--- src/rtl/ps2_pkg.sv ---
// Shared PS/2 types: FSM states, frame length, parity helper.
// Used by ps2_host_tx and ps2_line_sync.
package ps2_pkg;

    typedef enum logic [2:0] {
        IDLE,
        INHIBIT,
        SEND,
        ACK,
        WAIT_IDLE
    } ps2_state_t;

    // start + 8 data + parity + stop
    localparam int PS2_FRAME_BITS = 11;

    function automatic logic odd_parity(input logic [7:0] b);
        return ~^b;
    endfunction

endpackage

--- src/rtl/ps2_line_sync.sv ---
// 3-flop synchroniser for one PS/2 line with edge pulses.
// Ports: clk, rst (sync, high), line (async in) -> level, rise, fall.
module ps2_line_sync
    import ps2_pkg::*;
(
    input  logic clk,
    input  logic rst,
    input  logic line,
    output logic level,
    output logic rise,
    output logic fall
);

    logic [2:0] sync;

    // Idle bus is high; resetting to 1 avoids a false edge.
    always_ff @(posedge clk) begin
        if (rst) sync <= 3'b111;
        else     sync <= {sync[1:0], line};
    end

    assign level = sync[1];
    assign rise  = ~sync[2] & sync[1];
    assign fall  = sync[2] & ~sync[1];

endmodule

--- src/rtl/ps2_host_tx.sv ---
// Host-to-device PS/2 command transmitter (inhibit, RTS, 11-bit frame, ACK).
// Ports: clk, rst, ps2_clk/ps2_data in, *_oe pull-downs, tx_data/tx_valid/
// tx_ready, done/ack_err/timeout status, rx_inhibit. Macro PS2_TX_TIMEOUT_EN
// enables the watchdog; without it timeout is tied to 0.
module ps2_host_tx
    import ps2_pkg::*;
#(
    parameter int INHIBIT_CYCLES = 5000,
    parameter int TIMEOUT_CYCLES = 1000000
) (
    input  logic       clk,
    input  logic       rst,
    input  logic       ps2_clk,
    input  logic       ps2_data,
    output logic       ps2_clk_oe,
    output logic       ps2_data_oe,
    input  logic [7:0] tx_data,
    input  logic       tx_valid,
    output logic       tx_ready,
    output logic       done,
    output logic       ack_err,
    output logic       timeout,
    output logic       rx_inhibit
);

    localparam int IW = $clog2(INHIBIT_CYCLES + 1);
    localparam logic [IW-1:0] INH_LAST = IW'(INHIBIT_CYCLES - 1);
    localparam logic [3:0] LAST_BIT = 4'(PS2_FRAME_BITS - 2);

    ps2_state_t    state;
    logic [9:0]    shift;
    logic [3:0]    bit_cnt;
    logic [IW-1:0] inh_cnt;

    logic clk_lvl, clk_rise, clk_fall;
    logic data_lvl, data_rise, data_fall;

    ps2_line_sync u_clk_sync (
        .clk   (clk),
        .rst   (rst),
        .line  (ps2_clk),
        .level (clk_lvl),
        .rise  (clk_rise),
        .fall  (clk_fall)
    );

    ps2_line_sync u_data_sync (
        .clk   (clk),
        .rst   (rst),
        .line  (ps2_data),
        .level (data_lvl),
        .rise  (data_rise),
        .fall  (data_fall)
    );

    logic unused_edges;
    assign unused_edges = ^{clk_rise, data_rise, data_fall};

`ifdef PS2_TX_TIMEOUT_EN
    localparam int WW = $clog2(TIMEOUT_CYCLES + 1);
    localparam logic [WW-1:0] WD_LAST = WW'(TIMEOUT_CYCLES - 1);
    logic [WW-1:0] wd_cnt;
    logic          wd_live;
    assign wd_live = (state == SEND) || (state == ACK)
                  || (state == WAIT_IDLE);
`else
    localparam int unused_timeout = TIMEOUT_CYCLES;
    assign timeout = 1'b0;
`endif

    always_ff @(posedge clk) begin
        if (rst) begin
            state       <= IDLE;
            ps2_clk_oe  <= 1'b0;
            ps2_data_oe <= 1'b0;
            tx_ready    <= 1'b1;
            done        <= 1'b0;
            ack_err     <= 1'b0;
            rx_inhibit  <= 1'b0;
            shift       <= '0;
            bit_cnt     <= '0;
            inh_cnt     <= '0;
`ifdef PS2_TX_TIMEOUT_EN
            timeout     <= 1'b0;
            wd_cnt      <= '0;
`endif
        end else begin
            done <= 1'b0;
`ifdef PS2_TX_TIMEOUT_EN
            if (wd_live) wd_cnt <= clk_fall ? '0 : wd_cnt + WW'(1);
`endif
            unique case (state)
                IDLE: begin
                    if (tx_valid) begin
                        shift      <= {1'b1, odd_parity(tx_data), tx_data};
                        bit_cnt    <= '0;
                        inh_cnt    <= '0;
                        ack_err    <= 1'b0;
                        ps2_clk_oe <= 1'b1;
                        tx_ready   <= 1'b0;
                        rx_inhibit <= 1'b1;
                        state      <= INHIBIT;
`ifdef PS2_TX_TIMEOUT_EN
                        timeout    <= 1'b0;
                        wd_cnt     <= '0;
`endif
                    end
                end
                INHIBIT: begin
                    // Our own clock pull-down shows up as a fall here; ignored.
                    if (inh_cnt == INH_LAST) begin
                        ps2_clk_oe  <= 1'b0;
                        ps2_data_oe <= 1'b1;
                        state       <= SEND;
                    end else begin
                        inh_cnt <= inh_cnt + IW'(1);
                    end
                end
                SEND: begin
                    if (clk_fall) begin
                        ps2_data_oe <= ~shift[0];
                        shift       <= {1'b0, shift[9:1]};
                        bit_cnt     <= bit_cnt + 4'd1;
                        if (bit_cnt == LAST_BIT) state <= ACK;
                    end
                end
                ACK: begin
                    if (clk_fall) begin
                        ack_err <= data_lvl;
                        state   <= WAIT_IDLE;
                    end
                end
                WAIT_IDLE: begin
                    if (clk_lvl && data_lvl) begin
                        done       <= 1'b1;
                        tx_ready   <= 1'b1;
                        rx_inhibit <= 1'b0;
                        state      <= IDLE;
                    end
                end
                default: state <= IDLE;
            endcase
`ifdef PS2_TX_TIMEOUT_EN
            // Silent device: abandon the frame and release both lines.
            if (wd_live && !clk_fall && wd_cnt == WD_LAST) begin
                ps2_clk_oe  <= 1'b0;
                ps2_data_oe <= 1'b0;
                done        <= 1'b1;
                timeout     <= 1'b1;
                ack_err     <= 1'b1;
                tx_ready    <= 1'b1;
                rx_inhibit  <= 1'b0;
                state       <= IDLE;
            end
`endif
        end
    end

endmodule

--- config.mk ---
export PLATFORM = ihp-sg13g2
export DESIGN_NAME = ps2_host_tx
export DESIGN_NICKNAME = d
export VERILOG_FILES = /design/src/rtl/ps2_pkg.sv /design/src/rtl/ps2_line_sync.sv /design/src/rtl/ps2_host_tx.sv
export SDC_FILE = /design/constraint.sdc
export NUM_CORES = 1
export LEC_CHECK = 0
export ABC_AREA = 1
export BUFFER_PORTS_ARGS = -buffer_cell sg13g2_buf_4
export CAP_MARGIN = 20
export CORE_MARGIN = 25
export CORE_UTILIZATION = 55
export CTS_CLUSTER_SIZE = 4
export DETAILED_ROUTE_END_ITERATION = 8
export GPL_TIMING_DRIVEN = 0
export PLACE_DENSITY_LB_ADDON = 0.3
export SLEW_MARGIN = 20
export SYNTH_ARGS = -nofsm -noshare
export SYNTH_HDL_FRONTEND = slang
export SYNTH_SLANG_ARGS = --single-unit
--- constraint.sdc ---
create_clock -name clk -period 1.25 [get_ports clk]
set_input_delay 0.25 -clock clk [delete_from_list [all_inputs] [get_ports clk]]
set_output_delay 0.25 -clock clk [all_outputs]
set_load 0.03 [all_outputs]
==> results of run 1 <==
final cells by class:
class / count / area [µm²] / share of cell area
flip-flops and latches: 41 / 2020 / 0.399
multi-input cells: 174 / 1720 / 0.340
repair buffers: 49 / 582 / 0.115
tie cells: 42 / 305 / 0.0602
inverters: 29 / 183 / 0.0362
clock buffers: 9 / 131 / 0.0258
plain buffers: 8 / 83.5 / 0.0165
clock inverters: 7 / 38.1 / 0.00752
metrics by stage:
step / worst slack, ps / instances / TNS [ps] / util
after floorplan: 192 / 295 / 0 / -
after global placement: 33.2 / 312 / 0 / 0.669
after detailed placement: -256 / 320 / -2710 / 0.677
after CTS: 2.07 / 339 / 0 / 0.713
after global routing: -114 / 359 / -1210 / 0.764
final: -26.9 / 359 / -44.5 / 0.764
logic make-up after synthesis:
| group | count (synthesis) | synth area share |
|---|---|---|
| simple gates | 104 | 0.239 |
| compound gates | 63 | 0.149 |
| flops | 41 | 0.516 |
| buf+inv | 38 | 0.0671 |
| xor+xnor | 7 | 0.0261 |
| other cells | 2 | 0.00373 |
critical path, stage by stage (launching register included):
cell and delay [ps]:
dfrbpq_2 220, nand2_2 70, nor2b_2 120, nand3_1 170
nor3_2 180, nand2_1 110, nand2b_1 80, nand3_1 90
a21oi_1 100
path summary, 6_finish.rpt:
path | start | to | slack, ps | depth (start not counted)
setup reg to reg | inh_cnt[0] | inh_cnt[11] | -30 | 8
hold / removal | ps2_data | u_data_sync.sync[0] | 190 | 2
hold reg to reg | u_data_sync.sync[0] | u_data_sync.sync[1] | 270 | 1
setup / recovery | inh_cnt[0] | inh_cnt[11] | -30 | 8
power by group through the flow:
stage               logic (W)  clock network (W)  registers [W]
global route          0.00165           0.000674        0.00218
finish                0.00152           0.000602        0.00217
floorplan            0.000736                  0        0.00221
CTS                   0.00120           0.000612        0.00216
detailed placement    0.00109                  0        0.00218
global placement      0.00103                  0        0.00218
what timing repair did:
item,CTS,global route
setup buffers,3,21
pin swaps,3,14
gates cloned,0,0
endpoints found under the setup margin,24,29
gates resized for setup,13,41
layer usage:
metal / vias up / part of all wire
Metal2: 891 / 0.57
Metal1: 1028 / -
Metal5: - / 0.0014
Metal4: 4 / 0.035
Metal3: 60 / 0.39
placed cells by master, fill, tap and decap left out, types with 2 or more instances in the layout:
cell type,count
nor3_1,4
nor2_1,9
inv_4,3
a21oi_1,36
a21o_1,2
inv_2,5
and2_1,2
buf_2,6
dfrbpq_2,8
buf_1,27
xnor2_1,4
nand2_2,12
nor4_2,2
nand4_1,4
nor2_2,13
buf_4,28
buf_8,4
inv_1,28
xor2_1,3
nor3_2,4
nor2b_1,11
nand3_1,9
o21ai_1,20
dfrbpq_1,33
nor2b_2,3
nand2_1,22
nand2b_1,6
tiehi,41
a21oi_2,5
state kept, by name, indices dropped and copies added, names as in the netlist:
register	cells
inh_cnt	13
shift	10
bit_cnt	4
state	3
u_clk_sync.sync	3
u_data_sync.sync	2
ack_err	1
done	1
ps2_clk_oe	1
ps2_data_oe	1
rx_inhibit	1
tx_ready	1
==> results.md, run 1 <==
- Status: complete, but fails checks
- Failing checks: setup timing
- Mean Syn Cell Area: 15.3 µm²
- Die Area: 0.0180 mm²
- Metal4 WL: 258 µm
- Die H: 134 µm
- Slew at the pin closest to its max-slew limit: 214 ps
- Final Hold Viols: 0
- Pwr/cell area: 846 mW/mm²
- Synthesized area: 0.00390 mm²
- RSZ-0062 raised after global routing: yes
- Total power: 0.00429 W
- Hold WC Path Type: input pin to register
- Worst EP arrival: 1370 ps
- Max-slew headroom: 0.915
- CP max FO: 5
- Synth area leaders: dfrbpq_1, a21oi_1, nand2_1, o21ai_1, inv_1
- Sequential share of the synthesized area: 0.516
- Logic pwr share: 0.354
- Pins over their fanout limit: 0
- Metal3 Resource Use GR: 0.0731
- Worst skew pair latency: 230 ps
- Ys flop type: dfrbpq_1
- Fmax: 783 MHz
- DRC errors left: 0
- Die width: 134 µm
- Clk buf depth: 2
- Placed Area: 0.00449 mm²
- Metal3 WL: 2.85 mm
- Critical Path Start Type: register
- Layout Nets: 367
- Metal2 usage: 0.150
- GRT overflow: 0
- Clk network pwr share: 0.140
- # rows: 21
- Initial DRT Pass Iterations: 4
- Root Driver: buf_4
- Sw frac: 0.281
- Average wire per standard cell: 20.3 µm
- Initial antenna violation count: 0
- Switch Pwr: 0.00120 W
- Metal2 Wirelength: 4.18 mm
- Synth cell count leaders: a21oi_1, dfrbpq_1, nand2_1
- Final GP Congestion: 0.467
- Slew Viols, Final: 0
- Min cycle time layout: 1280 ps
- First-pass GRT wire length: 10.9 mm
- Share of post-route cells with drive strength above 1: 0.265
- DR iter-0 viols: 104
- Synth Instances: 255
- Ant. Diodes: 0
- Starting Density: 0.588
- I/O pins: 20
- CTS hold repair buffers: 0
- CTS tree: built
- Peak supply drop: 8.30 mV
- Largest net degree at the start of global routing: 9
- Yosys cell types: 31
- Worst-path clk slew: 50 ps
- WL final: 7.30 mm
- Leak: 135 nW
- Seq cells post-synth: 41
- Number of synthesis warnings: 1
- Post-route setup slack: -26.9 ps
- CP endpoint kind: register
- Worst Hold Slack: 188 ps
- Seq pwr share: 0.506
- Busiest grt layer: Metal2
- Top cell type's share of synthesized area: 0.516
- Final setup vio count: 2
- CTS H-tree lvls: 3
- Internal power: 0.00308 W
- Max cap viols: 0
- Crit path required time: 1340 ps
- TritonCTS Sinks: 41
- Yosys top cell by area: dfrbpq_1
- GRT Overall Usage: 0.0535
- CTS Buf Count: 9
- Number of global-route vias before repair: 1850
- Crit path kind: register to register
- ANT nets after route: 0
- Vias post-DR: 1983
- Fillers: 265
- GRT Metal4 Usage: 0.000515
- # Taps: 0
- Layout area overhead: 30.1%
- Avg Vias per Cell: 5.52
- DP HPWL: 4.85 mm
- Final instance area: 0.00507 mm²
- Crit share post-route: 1.02
- Port Buf Inserts: 17
- Core ar.: 0.00663 mm²
- Final Skew: 6.32 ps
Power figures use the tool's default switching activity.
==> run 2: changes to the inputs <==
--- a/config.mk
+++ b/config.mk
@@ -5,7 +5,6 @@
 export SDC_FILE = /design/constraint.sdc
 export NUM_CORES = 1
 export LEC_CHECK = 0
-export ABC_AREA = 1
 export BUFFER_PORTS_ARGS = -buffer_cell sg13g2_buf_4
 export CAP_MARGIN = 20
 export CORE_MARGIN = 25
==> constraint.sdc (replaced) <==
create_clock -name clk -period 1.2 [get_ports clk]
set_input_delay 0.24 -clock clk [delete_from_list [all_inputs] [get_ports clk]]
set_output_delay 0.24 -clock clk [all_outputs]
set_load 0.03 [all_outputs]
==> results.md, run 2 <==
- # Taps: 0 (unchanged)
- I/O pins: 20 (unchanged)
- Reg-to-reg critical path endpoint: inh_cnt[12]
- Starting Density: 0.566 (-0.0211)
- Metal2 Wirelength: 3.89 mm (-7.0%)
- Crit share post-route: 0.985 (-0.0366)
- RSZ-0062 raised after global routing: yes
- Average wire per standard cell: 20.3 µm (-0.14%)
- Mean Syn Cell Area: 16.7 µm² (+9.3%)
- ANT nets after route: 0 (unchanged)
- Status: finished clean
- Hold depth: 2 (unchanged)
- Metal4 WL: 446 µm (+73%)
- Layout area overhead: 26.1%
- DRC errors left: 0 (unchanged)
- CTS hold repair buffers: 0 (unchanged)
- Number of global-route vias before repair: 1727 (-6.6%)
- Setup TNS: 0 ps (+44.5 ps)
- Core ar.: 0.00699 mm² (+5.4%)
- Total power: 0.00375 W (-13%)
- Metal3 WL: 2.51 mm (-12%)
- Die width: 135 µm (+0.49%)
- Synth cell count leaders: nor2_1, dfrbpq_1, o21ai_1
- CTS tree: built
- Worst hold start: ps2_clk
- Synth area leaders: dfrbpq_1, nor2_1, xnor2_1, mux2_1, o21ai_1
- Sequential share of the synthesized area: 0.508 (-0.00802)
- Share of post-route cells with drive strength above 1: 0.193 (-0.0717)
- Hold Path Sink: u_clk_sync.sync[0]
- Final GP Congestion: 0.480 (+2.8%)
- Yosys cell types: 36 (+16%)
- Vias post-DR: 1854 (-6.5%)
- Final Hold Viols: 0 (unchanged)
- Max FFs per register: 13 (unchanged)
- Leak: 158 nW (+16%)
- WL final: 6.84 mm (-6.3%)
- CP max FO: 4 (-1)
- Min cycle time layout: 1180 ps (-95.0 ps)
- Final Skew: 7.02 ps (+0.700 ps)
- Worst-path clk slew: 50 ps (about the same)
- Most common cell in the netlist: nor2_1
- Synth Instances: 237 (-7.1%)
- Commonest non-fill, non-tap cell in the layout: nor2_1
- Die Area: 0.0182 mm² (+0.99%)
- Max-slew headroom: 0.910 (-0.00479)
- Clk buf depth: 2 (unchanged)
- Max cap viols: 0 (unchanged)
- Slew at the pin closest to its max-slew limit: 226 ps (+12.0 ps)
- Synthesized area: 0.00396 mm² (+1.6%)
- Crit path kind: register to register
- Worst skew pair latency: 230 ps (about the same)
- Ys flop type: dfrbpq_1
- Port Buf Inserts: 17 (unchanged)
- Fmax: 846 MHz (+8.0%)
- Number of synthesis warnings: 1 (unchanged)
- Register bank with the most flops: inh_cnt
- Seq cells post-synth: 41 (unchanged)
- Layout Nets: 345 (-6.0%)
- CTS H-tree lvls: 3 (unchanged)
- DR iter-0 viols: 146 (+40%)
- Final setup vio count: 0 (-2)
- Biggest regs: inh_cnt (13), shift (10), bit_cnt (4)
- Hold WC Path Type: input pin to register
- Initial DRT Pass Iterations: 4 (unchanged)
- Pins over their fanout limit: 0 (unchanged)
- GRT Overall Usage: 0.0520 (-0.00155)
- TritonCTS Sinks: 41 (unchanged)
- Peak supply drop: 4.95 mV (-40%)
- Die H: 135 µm (+0.49%)
- R2r setup slk: 20 ps (+40 ps)
- Root Driver: buf_4
- Top cell type's share of synthesized area: 0.508 (-0.00802)
- First-pass GRT wire length: 10.3 mm (-5.3%)
- Ant. Diodes: 0 (unchanged)
- Pwr/cell area: 752 mW/mm² (-11%)
- Initial antenna violation count: 0 (unchanged)
- GRT overflow: 0 (unchanged)
- CTS Buf Count: 9 (unchanged)
- Reg-to-Reg Start: inh_cnt[6]
- Final Core Density: 0.714 (-0.0501)
- Yosys top cell by area: dfrbpq_1
- Reg2reg path depth: 6 (-2)
- Slew Viols, Final: 0 (unchanged)
- Critical Path Start Type: register
- CP endpoint kind: register
- Top layer reached by signal wires: Metal4
- Worst EP arrival: 1290 ps (-80 ps)
- Largest net degree at the start of global routing: 9 (unchanged)
- Crit path launch: inh_cnt[6]
- Avg Vias per Cell: 5.50 (-0.40%)
- Crit path required time: 1300 ps (-40 ps)
- # rows: 22 (+4.8%)
- DP HPWL: 4.83 mm (-0.46%)
- Most frequent cells in the layout: nor2_1, tiehi, buf_4, dfrbpq_1, buf_1
## run 2: cell count changes after synthesis, moves of 4 or more
| cell | previous run | this run |
|---|---|---|
| nand2_1 | 30 | 9 |
| mux2_1 | 0 | 8 |
| o21ai_1 | 20 | 16 |
| a21oi_1 | 41 | 11 |
| xnor2_1 | 4 | 12 |
| nor3_1 | 5 | 11 |
| nor2_1 | 16 | 44 |
| inv_1 | 25 | 12 |
| xor2_1 | 3 | 8 |
| nand2_2 | 4 | 0 |
| or2_1 | 1 | 6 |
| nor2_2 | 6 | 0 |
| nor2b_1 | 11 | 4 |
## run 2: how the worst max path moves through the flow
stage,endpoint,slack [ps],cells past startpoint
floorplan,state[0],130,6
global placement,inh_cnt[9],-100,7
detailed placement,inh_cnt[9],-200,8
CTS,bit_cnt[2],0.4,8
global route,bit_cnt[2],-70,8
finish,inh_cnt[12],20,6
## run 2: worst max-delay path, cell delays in order (launching register included)
cell      delay, ps
dfrbpq_1        240
and4_1          210
nand2_2          90
nor4_2          130
o21ai_1         140
or3_1           190
a21oi_2          70
## run 2: cell families after synthesis
group / Yosys count / synth area share
other cells: 2 / 0.00367
flops: 41 / 0.508
buf+inv: 24 / 0.0491
compound gates: 34 / 0.0843
xor+xnor: 20 / 0.0734
simple gates: 108 / 0.245
mux: 8 / 0.0367
## run 2: layer usage
metal	GRT usage	vias up
Metal1	-	977
Metal2	0.140	813
Metal3	0.0743	64
Metal4	0.00155	0
Metal5	0	-
## run 2: power breakdown
part | switching, W | internal [W]
logic | 0.000502 | 0.000479
registers | 0.0000717 | 0.00208
clock network | 0.000321 | 0.000293
total | 0.000895 | 0.00285
## run 2: timing repair
| action | in CTS | in global routing |
|---|---|---|
| pin swaps | 4 | 14 |
| setup buffers | 4 | 14 |
| gates resized for setup | 10 | 24 |
| endpoints found under the setup margin | 26 | 25 |
## run 2: area by class of cell
| cell class | instances | area, µm² |
|---|---|---|
| Multi-Input combinational cell | 170 | 1790 |
| Clock inverter | 7 | 38.1 |
| Clock buffer | 9 | 131 |
| Buffer | 12 | 129 |
| Tie cell | 42 | 305 |
| Fill cell | 311 | 2000 |
| Timing Repair Buffer | 44 | 508 |
| Sequential cell | 41 | 2030 |
| Inverter | 12 | 65.3 |
## run 2: metrics by stage
step	setup WS [ps]	instances	hold WS [ps]	area, µm²
2_1_floorplan	134	277	265	4250
3_3_place_gp	-102	294	271	4490
3_5_place_dp	-197	303	273	4560
4_1_cts	0.428	323	178	4790
5_1_grt	-71.8	337	166	4990
6_report	18.0	337	192	4990
